## src/rtl/guess_game_ctrl.sv

```systemverilog
// Game sequencer for the keypad number-guessing game.
// Optional: define GUESS_REVEAL_EN to show the secret on the display after a loss.
module guess_game_ctrl #(
  parameter int MAX_TRIES = 7,
  parameter int BLINK_DIV = 25_000_000
) (
  input  logic        clk,
  input  logic        RST,
  input  logic        key_valid,
  input  logic [3:0]  key_code,
  input  logic        seed_we,
  input  logic [11:0] seed,
  output logic [11:0] disp_data,
  output logic [3:0]  disp_tries,
  output logic [1:0]  result,
  output logic        light
);

  localparam int BW = (BLINK_DIV > 1) ? $clog2(BLINK_DIV) : 1;
  localparam logic [BW-1:0] BLINK_LAST = BW'(BLINK_DIV - 1);
  localparam logic [3:0] TRIES_MAX = 4'(MAX_TRIES);

  localparam logic [3:0] K_SUB = 4'hA;
  localparam logic [3:0] K_BS  = 4'hB;
  localparam logic [3:0] K_CLR = 4'hC;
  localparam logic [3:0] K_NEW = 4'hF;

  typedef enum logic [2:0] {
    S_IDLE,
    S_ENTRY,
    S_CHECK,
    S_WIN,
    S_LOSE
  } state_e;

  state_e        state_q, state_d;
  logic [11:0]   ctr_q, ctr_d;
  logic [11:0]   secret_q, secret_d;
  logic [11:0]   guess_q, guess_d;
  logic [11:0]   sub_q, sub_d;
  logic [1:0]    cnt_q, cnt_d;
  logic [3:0]    tries_q, tries_d;
  logic [1:0]    result_q, result_d;
  logic          light_q, light_d;
  logic [BW-1:0] blink_q, blink_d;
  logic [11:0]   disp_q, disp_d;

  logic key_ev;
  logic is_digit;
  logic new_game;

  function automatic logic [11:0] bcd_inc(
    input logic [11:0] v
  );
    logic [11:0] r;
    r = v;
    if (v[3:0] != 4'd9) begin
      r[3:0] = v[3:0] + 4'd1;
    end else begin
      r[3:0] = 4'd0;
      if (v[7:4] != 4'd9) begin
        r[7:4] = v[7:4] + 4'd1;
      end else begin
        r[7:4] = 4'd0;
        if (v[11:8] != 4'd9) begin
          r[11:8] = v[11:8] + 4'd1;
        end else begin
          r[11:8] = 4'd0;
        end
      end
    end
    return r;
  endfunction

  // seed_we wins over a coincident key event
  assign key_ev   = key_valid && !seed_we;
  assign is_digit = key_code < 4'hA;

  always_comb begin
    state_d  = state_q;
    ctr_d    = bcd_inc(ctr_q);
    secret_d = secret_q;
    guess_d  = guess_q;
    sub_d    = sub_q;
    cnt_d    = cnt_q;
    tries_d  = tries_q;
    result_d = result_q;
    light_d  = light_q;
    blink_d  = blink_q;
    disp_d   = disp_q;
    new_game = 1'b0;

    unique case (state_q)
      S_IDLE: begin
        if (key_ev && key_code == K_NEW) begin
          new_game = 1'b1;
        end
      end
      S_ENTRY: begin
        if (key_ev) begin
          unique case (1'b1)
            is_digit: begin
              if (cnt_q != 2'd3) begin
                guess_d = {guess_q[7:0], key_code};
                cnt_d   = cnt_q + 2'd1;
              end
            end
            key_code == K_BS: begin
              if (cnt_q != 2'd0) begin
                guess_d = {4'h0, guess_q[11:4]};
                cnt_d   = cnt_q - 2'd1;
              end
            end
            key_code == K_CLR: begin
              guess_d = 12'h000;
              cnt_d   = 2'd0;
            end
            key_code == K_SUB: begin
              if (cnt_q == 2'd3) begin
                sub_d   = guess_q;
                state_d = S_CHECK;
              end
            end
            key_code == K_NEW: begin
              new_game = 1'b1;
            end
            default: begin
            end
          endcase
        end
      end
      S_CHECK: begin
        tries_d = tries_q + 4'd1;
        if (guess_q == secret_q) begin
          result_d = 2'b11;
          state_d  = S_WIN;
        end else begin
          result_d = (guess_q < secret_q) ? 2'b01 : 2'b10;
          if (tries_d == TRIES_MAX) begin
            state_d = S_LOSE;
          end else begin
            state_d = S_ENTRY;
            guess_d = 12'h000;
            cnt_d   = 2'd0;
          end
        end
      end
      S_WIN, S_LOSE: begin
        if (key_ev && key_code == K_NEW) begin
          new_game = 1'b1;
        end
      end
      default: begin
        state_d = S_IDLE;
      end
    endcase

    if (new_game) begin
      secret_d = ctr_q;
      tries_d  = 4'd0;
      guess_d  = 12'h000;
      cnt_d    = 2'd0;
      result_d = 2'b00;
      state_d  = S_ENTRY;
    end

    if (seed_we) begin
      secret_d = seed;
    end

    if (state_d == S_WIN) begin
      if (state_q != S_WIN) begin
        blink_d = '0;
        light_d = 1'b1;
      end else if (blink_q == BLINK_LAST) begin
        blink_d = '0;
        light_d = !light_q;
      end else begin
        blink_d = blink_q + 1'b1;
      end
    end else begin
      blink_d = '0;
      light_d = (state_d == S_ENTRY)
             || (state_d == S_CHECK);
    end

    unique case (state_d)
      S_IDLE, S_ENTRY: disp_d = guess_d;
`ifdef GUESS_REVEAL_EN
      S_LOSE:          disp_d = secret_d;
`endif
      default:         disp_d = sub_d;
    endcase
  end

  always_ff @(posedge clk) begin
    if (RST) begin
      state_q  <= S_IDLE;
      ctr_q    <= 12'h000;
      secret_q <= 12'h000;
      guess_q  <= 12'h000;
      sub_q    <= 12'h000;
      cnt_q    <= 2'd0;
      tries_q  <= 4'd0;
      result_q <= 2'b00;
      light_q  <= 1'b0;
      blink_q  <= '0;
      disp_q   <= 12'h000;
    end else begin
      state_q  <= state_d;
      ctr_q    <= ctr_d;
      secret_q <= secret_d;
      guess_q  <= guess_d;
      sub_q    <= sub_d;
      cnt_q    <= cnt_d;
      tries_q  <= tries_d;
      result_q <= result_d;
      light_q  <= light_d;
      blink_q  <= blink_d;
      disp_q   <= disp_d;
    end
  end

  assign disp_data  = disp_q;
  assign disp_tries = tries_q;
  assign result     = result_q;
  assign light      = light_q;

endmodule
```

## config.mk

```make
export PLATFORM = ihp-sg13g2
export DESIGN_NAME = guess_game_ctrl
export DESIGN_NICKNAME = d
export VERILOG_FILES = /design/src/rtl/guess_game_ctrl.sv
export SDC_FILE = /design/constraint.sdc
export NUM_CORES = 1
export LEC_CHECK = 0
export BUFFER_PORTS_ARGS = -buffer_cell sg13g2_buf_2
export CAP_MARGIN = 15
export CORE_MARGIN = 20
export CORE_UTILIZATION = 55
export CTS_CLUSTER_DIAMETER = 150
export DETAILED_ROUTE_END_ITERATION = 10
export PLACE_DENSITY = 0.76
export SYNTH_ARGS = -nofsm -noshare
export SYNTH_HDL_FRONTEND = slang
export SYNTH_SLANG_ARGS = --single-unit
```

## constraint.sdc

```tcl
create_clock -name clk -period 1.8 [get_ports clk]
set_input_delay 0.18 -clock clk [delete_from_list [all_inputs] [get_ports clk]]
set_output_delay 0.18 -clock clk [all_outputs]
set_load 0.1 [all_outputs]
```

==> flow_summary.toml, run 1 <==
[detailed_routing]
drt_first_iter_violations = 271
first_pass_iters = 4
remaining_drc_errors = 0
via_per_inst = 5.57
routed_wirelength_um = 16000
dr_total_vias = 4120
drt.antenna.violating_nets = 0
post_drt_wl_per_cell_um = 21.6

[clock_tree]
htree_num_levels = 4
postCtsHoldBufs = 0
number_of_buffers_created_by_cts = 17
cts.sink_count = 97
root_buffer = "buf_4"
worstSkewPairLatency_ns = 0.34
clock_tree_from_tritoncts = "done"
clkSlewWorstSetupHoldPaths_ns = 0.04
cts-root-to-sink-buffers = 2

[power_and_ir_drop]
power.density_mw_per_mm2 = 407
fin_total_pwr_mw = 4.36
peakVddDrop_uv = 12700
cellLeakagePower_nw = 383

[floorplanning]
floorplan.io_pins = 39
die_outline_area_mm2 = 0.0288
die_width_um = 170
fp-row-count = 33
die-height_um = 170
fp.coreArea_mm2 = 0.0162
initial_core_util_pct = 57.3
tap_cells = 0

[synth]
synthTopCellsByArea = "dfrbpq_1 (51%), nor2_1 (6.3%), a21oi_1 (4.8%)"
post-synth-top-count-cell = "dfrbpq_1"
synth.cells.most_frequent = "dfrbpq_1 (97), nor2_1 (80), a21oi_1 (49), nand2_1 (40), o21ai_1 (39)"
synth_top_cell_by_area = "dfrbpq_1"
synthesis.area_per_instance_um2 = 16.4
synth_seq_area_share_pct = 51.3
ys_warn_count = 1
synth.cell_area_mm2 = 0.00927
ys_ff_latch = 97
synthesis.instances = 565
synthFlopType = "dfrbpq_1"
synth_cell_types = 33
synth.top_cell.area_share_pct = 51.3

[sta]
fmax_ghz = 0.602
grt_setup_unrepaired = "no"
drv_fanout = 1
post-route-period-util_pct = 92.4
timing.clock.skew_ns = 0.00718
min_period_ns = 1.66
maxSlewViolCount = 0
tightestPinTransition_ns = 0.381
setup_tns_final_ns = 0
finalHoldViolCount = 0
timing.max_slew.rel_slack_pct = 84.8
setup_viol_count_final = 0

[placed_design]
place.gp.congestion = 0.491
dpl.hpwl_um = 12500
placed_inst_area_mm2 = 0.0102
buffer_ports.inserted = 38

[global_route]
pin_count_of_the_biggest_net_entering_global_routing = 17
gr-total-overflow = 0
number_of_antenna_violations_at_the_first_check_in_global_routing = 0
grt_pass1_vias = 4220
first_pass_grt_wire_length_um = 25800
grt_util_all_layers_pct = 7.73

[flow_run]
max-cap-violations = 0

[min_path]
worstHoldPathType = "primary input to flip-flop"

[cells_and_area]
multi_input_area_mm2 = 0.00401
antenna_cells_inserted = 0
flip_flop_and_latch_area_mm2 = 0.00475
fillers = 835
final_layout_size_suffix_gt1_share_pct = 8.24
area.growth.synth_to_final_pct = 15.6
finished_layout_cell_area_mm2 = 0.0107
finish.net_count = 747

[critical_path]
critical_path_arrival_ns = 1.88
cp_max_fo = 7
worstPathCellList = "nor2b_1 -> nor4_1 -> nand3_1 -> or2_1 -> a22oi_1 -> buf_2 -> and2_1 -> a21o_1"
worst-endpoint-required_ns = 2.02
cp.buffers_inverters = 1
timing.critical_path.slowest_cell_delay_ns = 0.25
crit_type = "flip-flop to flip-flop"
critPathCaptureType = "flip-flop"
cpLargestDelayFamily = "simple AND/OR/NAND/NOR gates"
critPathLaunchType = "flip-flop"
cpMaxStageDelayCell = "dfrbpq_1"

[status]
run_status = "finished, violations left"
violations = "fanout limit"
[tightest hold or removal path: cells and delay by family]
kind / cells / cell delay (ns)
buffers and inverters: 1 / 0.06
AO/OA/AOI/OAI: 1 / 0.07
AND/OR/NAND/NOR: 1 / 0.03
[report_power, final]
part / switching [mW] / internal (mW)
Combinational: 0.0981 / 0.0532
Clock: 0.563 / 0.696
Sequential: 0.0128 / 2.93
Total: 0.673 / 3.68
[layer usage]
| layer | part of all wire [%] | routed length [um] | GRT usage [%] |
|---|---|---|---|
| Metal5 | 0.056 | 9 | 0 |
| Metal3 | 42 | 6700 | 11.9 |
| Metal4 | 3.1 | 500 | 0.0160 |
| Metal2 | 55 | 8780 | 20.0 |
[timing repair]
action,4_1_cts,5_1_grt
resized for setup,0,2
setup buffers,0,2
endpoints found under the setup margin,0,19
[through the flow]
stage / utilization (%) / std cells / setup slack (ns) / hold WS (ns)
after CTS: 66.2 / 738 / 0.0789 / 0.0151
after floorplan: - / 661 / 0.317 / 0.279
after detailed placement: 63.3 / 706 / 0.139 / 0.302
final: 66.3 / 740 / 0.138 / 0.0307
after global placement: 63.3 / 706 / 0.160 / 0.284
after global routing: 66.3 / 740 / 0.0104 / 0.00323
[sequential cells by signal (all words and copies together), names as in the netlist, 3 cells and up]
signal      count
guess_q        12
disp_data      12
ctr_q          12
state_q         3
secret_q       12
sub_q          12
blink_q        25
disp_tries      4
[kinds of logic (layout without fill, tap and decap cells)]
group	after synthesis	in the layout	share of synthesized area [%]
AND/OR/NAND/NOR	254	254	23.7
AO/OA/AOI/OAI	109	109	11.3
flip-flops	97	97	51.3
buffers and inverters	54	133	5.34
other	1	97	0.0783
XOR/XNOR	38	38	5.95
multiplexers	12	12	2.35
[worst paths after layout]
path	end	from	cells past startpoint	slack (ns)
hold reg to reg	result[0]	result[0]	2	0.31
hold / removal	secret_q[3]	seed[3]	3	0.03
setup / recovery	guess_q[2]	guess_q[7]	8	0.14
setup reg to reg	guess_q[2]	guess_q[7]	8	0.14
[layout by cell type (no fill, tap or decap), types with 22 or more instances in the layout]
master,synthesis,layout
dfrbpq_1,97,97
tiehi,1,97
nor2_1,80,80
a21oi_1,49,49
buf_1,13,42
buf_2,14,41
nand2_1,40,40
o21ai_1,39,39
nor2b_1,36,36
inv_1,18,33
nand2b_1,22,22
[area by class of cell]
| type | instances | share of cell area, % |
|---|---|---|
| clock buffer | 17 | 3.66 |
| clock inverter | 15 | 0.762 |
| sequential | 97 | 44.3 |
| multi-input combinational | 413 | 37.4 |
| timing repair buffer | 83 | 6.31 |
| inverter | 18 | 0.914 |
| tie | 97 | 6.57 |
(Power assumes the default switching activity.)
==> inputs of run 2 (changes only) <==
- CTS_BUF_LIST: default -> sg13g2_buf_8
- clock period: 1.8 -> 2 ns (I/O delays scaled with it)
==> run 2 against run 1 <==
Net effect: the run still ends with fanout limit unresolved; combinational power decreased by 11%; count of clock-buffer cells in the layout is the same; core utilization shrank 0.61 points; global-route usage down 0.14 points; cell count down 1.9%; sequential share of layout area is 0.41 points higher; total power fell by 9.7%; critical endpoint is now blink_q[10]; highest routed layer is now Metal4.
==> flow_summary.toml, run 2 (synthesis gave the netlist of run 1 again) <==
[status]
run_status = "finished, violations left"
violations = "fanout limit"

[clock_tree]
post_cts_resize_count = 0
postCtsHoldBufs = 0
cts.sink_count = 97
root_buffer = "buf_8"
clkSlewWorstSetupHoldPaths_ns = 0.03
clock_tree_from_tritoncts = "done"
htree_num_levels = 4
cts-root-to-sink-buffers = 2
number_of_buffers_created_by_cts = 17
worstSkewPairLatency_ns = 0.23
post-cts-setup-buffer-count = 0

[floorplanning]
floorplan.io_pins = 39
die_outline_area_mm2 = 0.0288
die_width_um = 170
initial_core_util_pct = 57.3
die-height_um = 170
tap_cells = 0
fp-row-count = 33
fp.coreArea_mm2 = 0.0162

[min_path]
worstHoldPathType = "primary input to flip-flop"
timing.hold.worst.start = "seed[3]"

[power_and_ir_drop]
power.net_switching_mw = 0.600
fin_total_pwr_mw = 3.93
peakVddDrop_uv = 5100
share_seq_of_total_power_pct = 67.5
comb_power_share_pct = 3.4
power.density_mw_per_mm2 = 370
power.switching_fraction_pct = 15.3
cellInternalPower_mw = 3.33
power.clock.fraction_pct = 29.1
cellLeakagePower_nw = 389

[sta]
final_critical_path_setup_slack_ns = 0.267
min_period_ns = 1.73
setup_viol_count_final = 0
post-route-period-util_pct = 86.6
grt_setup_unrepaired = "no"
tightestPinTransition_ns = 0.562
timing.max_slew.rel_slack_pct = 77.6
drv_fanout = 1
fmax_ghz = 0.577
finalHoldViolCount = 0
setup_tns_final_ns = 0
timing.clock.skew_ns = 0.00481
maxSlewViolCount = 0

[placed_design]
place.gp.congestion = 0.491
dpl.hpwl_um = 12200
buffer_ports.inserted = 38
placed_inst_area_mm2 = 0.0101
post-place-ws_ns = 0.244

[detailed_routing]
drt_first_iter_violations = 192
via_per_inst = 5.61
remaining_drc_errors = 0
dr_total_vias = 4076
drt.antenna.violating_nets = 0
post_drt_wl_per_cell_um = 21.4
first_pass_iters = 4
routed_wirelength_um = 15500

[cells_and_area]
antenna_cells_inserted = 0
largest_register = "blink_q"
layout_common_cells = "dfrbpq_1 (97), tiehi (97), nor2_1 (80)"
area.growth.synth_to_final_pct = 14.6
largest_reg_flops = 25
finished_layout_cell_area_mm2 = 0.0106
finish.net_count = 733
final_core_utilization_pct = 65.7
fillers = 826
final_layout_size_suffix_gt1_share_pct = 7.99

[critical_path]
crit_type = "flip-flop to flip-flop"
worst-endpoint-required_ns = 2.11
critPathLaunchType = "flip-flop"
worst_setup_path_startpoint = "blink_q[0]"
critPathCaptureType = "flip-flop"
worst_r2r_start = "blink_q[0]"
critical_path_arrival_ns = 1.84
cp_max_fo = 8

[global_route]
gr-total-overflow = 0
first_pass_grt_wire_length_um = 25400
pin_count_of_the_biggest_net_entering_global_routing = 17
number_of_antenna_violations_at_the_first_check_in_global_routing = 0
grt_pass1_vias = 4150
grt_util_all_layers_pct = 7.59

[flow_run]
max-cap-violations = 0
-- run 2: routing by layer --
layer / GRT usage [%] / wire, um / vias up
Metal5: 0 / 0 / -
Metal4: 0.367 / 602 / 0
Metal3: 11.5 / 6650 / 118
Metal2: 19.5 / 8250 / 1763
Metal1: - / - / 2195
-- run 2: area by class of cell --
cell class                      count  area, um2  area share [%]
Sequential cell                    97       4750            44.7
Clock inverter                     15       81.6           0.769
Clock buffer                       17        401            3.78
Tie cell                           97        704            6.63
Multi-Input combinational cell    413       4010            37.8
Timing Repair Buffer               69        570            5.36
Inverter                           18       98.0           0.923
-- run 2: power groups by stage --
stage	Combinational, mW	Sequential [mW]	Clock (mW)
2_1_floorplan	0.0982	2.68	0
3_3_place_gp	0.128	2.68	0
3_5_place_dp	0.130	2.68	0
4_1_cts	0.131	2.65	1.17
5_1_grt	0.152	2.65	1.24
6_report	0.135	2.65	1.14
-- run 2: final timing paths --
| kind | to | slack [ns] | cells past startpoint |
|---|---|---|---|
| min | secret_q[3] | 0.16 | 3 |
| max reg2reg | blink_q[10] | 0.27 | 7 |
| max | blink_q[10] | 0.27 | 7 |
| min reg2reg | result[0] | 0.30 | 2 |
-- run 2: through the flow --
step	instances	hold WS (ns)
5_1_grt	726	0.143
2_1_floorplan	661	0.279
6_report	726	0.157
3_3_place_gp	694	0.289
3_5_place_dp	694	0.297
4_1_cts	726	0.143
-- run 2: worst max-delay path, stage by stage, from the launching register on --
cell	delay, ns
dfrbpq_1	0.23
nand4_1	0.26
nor2_1	0.19
nand2_1	0.15
nor4_1	0.26
or3_1	0.23
buf_1	0.21
nor2_1	0.08
==> inputs of run 3 (changes only) <==
- CORE_UTILIZATION: 55 -> 40
- PLACE_DENSITY: 0.76 -> default
==> run 3 against run 2 <==
Net effect: the flow still finishes with violations (fanout limit); count of clock-buffer cells in the layout did not move; combinational power barely moved; cell area rose by 0.38%; routed wire length rose by 4.5%; worst setup slack improved by 0.072 ns; first-iteration DRC count fell by 3.6%; sequential power barely moved; die area rose by 28%; core utilization fell by 18 points; global-route usage fell by 1.5 points.
==> flow_summary.toml, run 3 (synthesis gave the netlist of run 1 again) <==
[floorplanning]
die_outline_area_mm2 = 0.0369
fp-row-count = 39
fp.coreArea_mm2 = 0.0224
die-height_um = 192
tap_cells = 0
die_width_um = 192
initial_core_util_pct = 41.4
floorplan.io_pins = 39

[critical_path]
timing.critical_path.slowest_cell_delay_ns = 0.24
cpMostUsedCell = "a21oi_1"
crit_type = "flip-flop to flip-flop"
cpLargestDelayFamily = "compound AO/OA/AOI/OAI gates"
cp_max_fo = 8
cpMaxStageDelayCell = "a221oi_1"
cp.buffers_inverters = 2
critPathCaptureType = "flip-flop"
worstPathCellList = "inv_1 -> a221oi_1 -> nand3_1 -> or2_1 -> a22oi_1 -> buf_2 -> a21oi_1 -> a21oi_1"
worst-endpoint-required_ns = 2.11
critical_path_arrival_ns = 1.77
critPathLaunchType = "flip-flop"

[detailed_routing]
metal3_wirelength_um = 7320
drt.antenna.violating_nets = 0
post_drt_wl_per_cell_um = 22.2
metal2Wirelength_um = 8640
metal4_length_um = 233
routed_wirelength_um = 16200
drt_first_iter_violations = 185
first_pass_iters = 4
highest_layer = "Metal4"
via_per_inst = 5.61
remaining_drc_errors = 0
dr_total_vias = 4102

[power_and_ir_drop]
power.density_mw_per_mm2 = 370
peakVddDrop_uv = 3960
cellLeakagePower_nw = 770

[clock_tree]
clock_tree_from_tritoncts = "done"
post_cts_resize_count = 0
cts-root-to-sink-buffers = 2
post-cts-setup-buffer-count = 0
number_of_buffers_created_by_cts = 17
htree_num_levels = 4
root_buffer = "buf_8"
worstSkewPairLatency_ns = 0.24
clkSlewWorstSetupHoldPaths_ns = 0.03
cts.sink_count = 97
postCtsHoldBufs = 0

[status]
run_status = "finished, violations left"
violations = "fanout limit"

[min_path]
worstHoldPathType = "primary input to flip-flop"

[sta]
worst_hold_slack_ns = 0.142
finalHoldViolCount = 0
timing.clock.skew_ns = 0.00691
setup_tns_final_ns = 0
tightestPinTransition_ns = 0.500
final_critical_path_setup_slack_ns = 0.340
post-route-period-util_pct = 83.0
grt_setup_unrepaired = "no"
timing.max_slew.rel_slack_pct = 80.1
setup_viol_count_final = 0
min_period_ns = 1.66
maxSlewViolCount = 0
drv_fanout = 1
fmax_ghz = 0.602

[cells_and_area]
multi_input_area_mm2 = 0.00401
largest_reg_flops = 25
finish.net_count = 738
area.growth.synth_to_final_pct = 15.0
layout_common_cells = "dfrbpq_1 (97), tiehi (97), nor2_1 (80)"
final_layout_size_suffix_gt1_share_pct = 8.21
finished_layout_cell_area_mm2 = 0.0107
fillers = 1336
largest_register = "blink_q"
flip_flop_and_latch_area_mm2 = 0.00475
antenna_cells_inserted = 0
final_core_utilization_pct = 47.7

[global_route]
number_of_antenna_violations_at_the_first_check_in_global_routing = 0
first_pass_grt_wire_length_um = 25800
grt_util_all_layers_pct = 6.09
pin_count_of_the_biggest_net_entering_global_routing = 17
gr-total-overflow = 0
grt_pass1_vias = 4161

[flow_run]
max-cap-violations = 0

[placed_design]
dpl.hpwl_um = 12600
placed_inst_area_mm2 = 0.0102
post-place-ws_ns = 0.291
place.gp.congestion = 0.492
buffer_ports.inserted = 38
==> run 3: cell count changes in the layout (fill, tap and decap cells not counted) <==
cell   change
buf_2      +2
buf_1      +3
==> run 3: area by class of cell <==
| type | count | share of cell area, % |
|---|---|---|
| inverter | 18 | 0.919 |
| clock buffer | 17 | 3.76 |
| timing repair buffer | 74 | 5.72 |
| tie | 97 | 6.60 |
| clock inverter | 15 | 0.766 |
| sequential | 97 | 44.6 |
| multi-input combinational | 413 | 37.7 |
==> run 3: per-stage QoR <==
step           std cells  total power, mW
3_5_place_dp         699             2.81
5_1_grt              731             4.07
3_3_place_gp         699             2.81
4_1_cts              731             3.97
6_report             731             3.94
2_1_floorplan        661             2.78
==> run 3: path summary, 6_finish.rpt <==
kind                            startpoint            to  slack (ns)  depth (start not counted)
worst max-delay path            guess_q[6]  disp_data[5]        0.34                          8
worst max register to register  guess_q[6]  disp_data[5]        0.34                          8
worst min register to register   result[0]     result[0]        0.29                          2
worst min-delay path                   RST    state_q[0]        0.14                          2
==> run 3: worst reg2reg max path: stages, from the launching register on <==
cell and delay (ns):
dfrbpq_1 0.23, inv_1 0.07, a221oi_1 0.24, nand3_1 0.17, or2_1 0.19, a22oi_1 0.23, buf_2 0.20, a21oi_1 0.13
a21oi_1 0.09
==> run 3: layer usage <==
layer	global-route usage, %	vias up
Metal1	-	2211
Metal2	15.1	1827
Metal3	9.85	64
Metal4	0	0
Metal5	0	-
==> run 3: report_power, final <==
| part | internal, mW | switching [mW] |
|---|---|---|
| Combinational | 0.0478 | 0.0873 |
| Sequential | 2.64 | 0.0114 |
| Clock | 0.642 | 0.510 |
| Total | 3.33 | 0.609 |
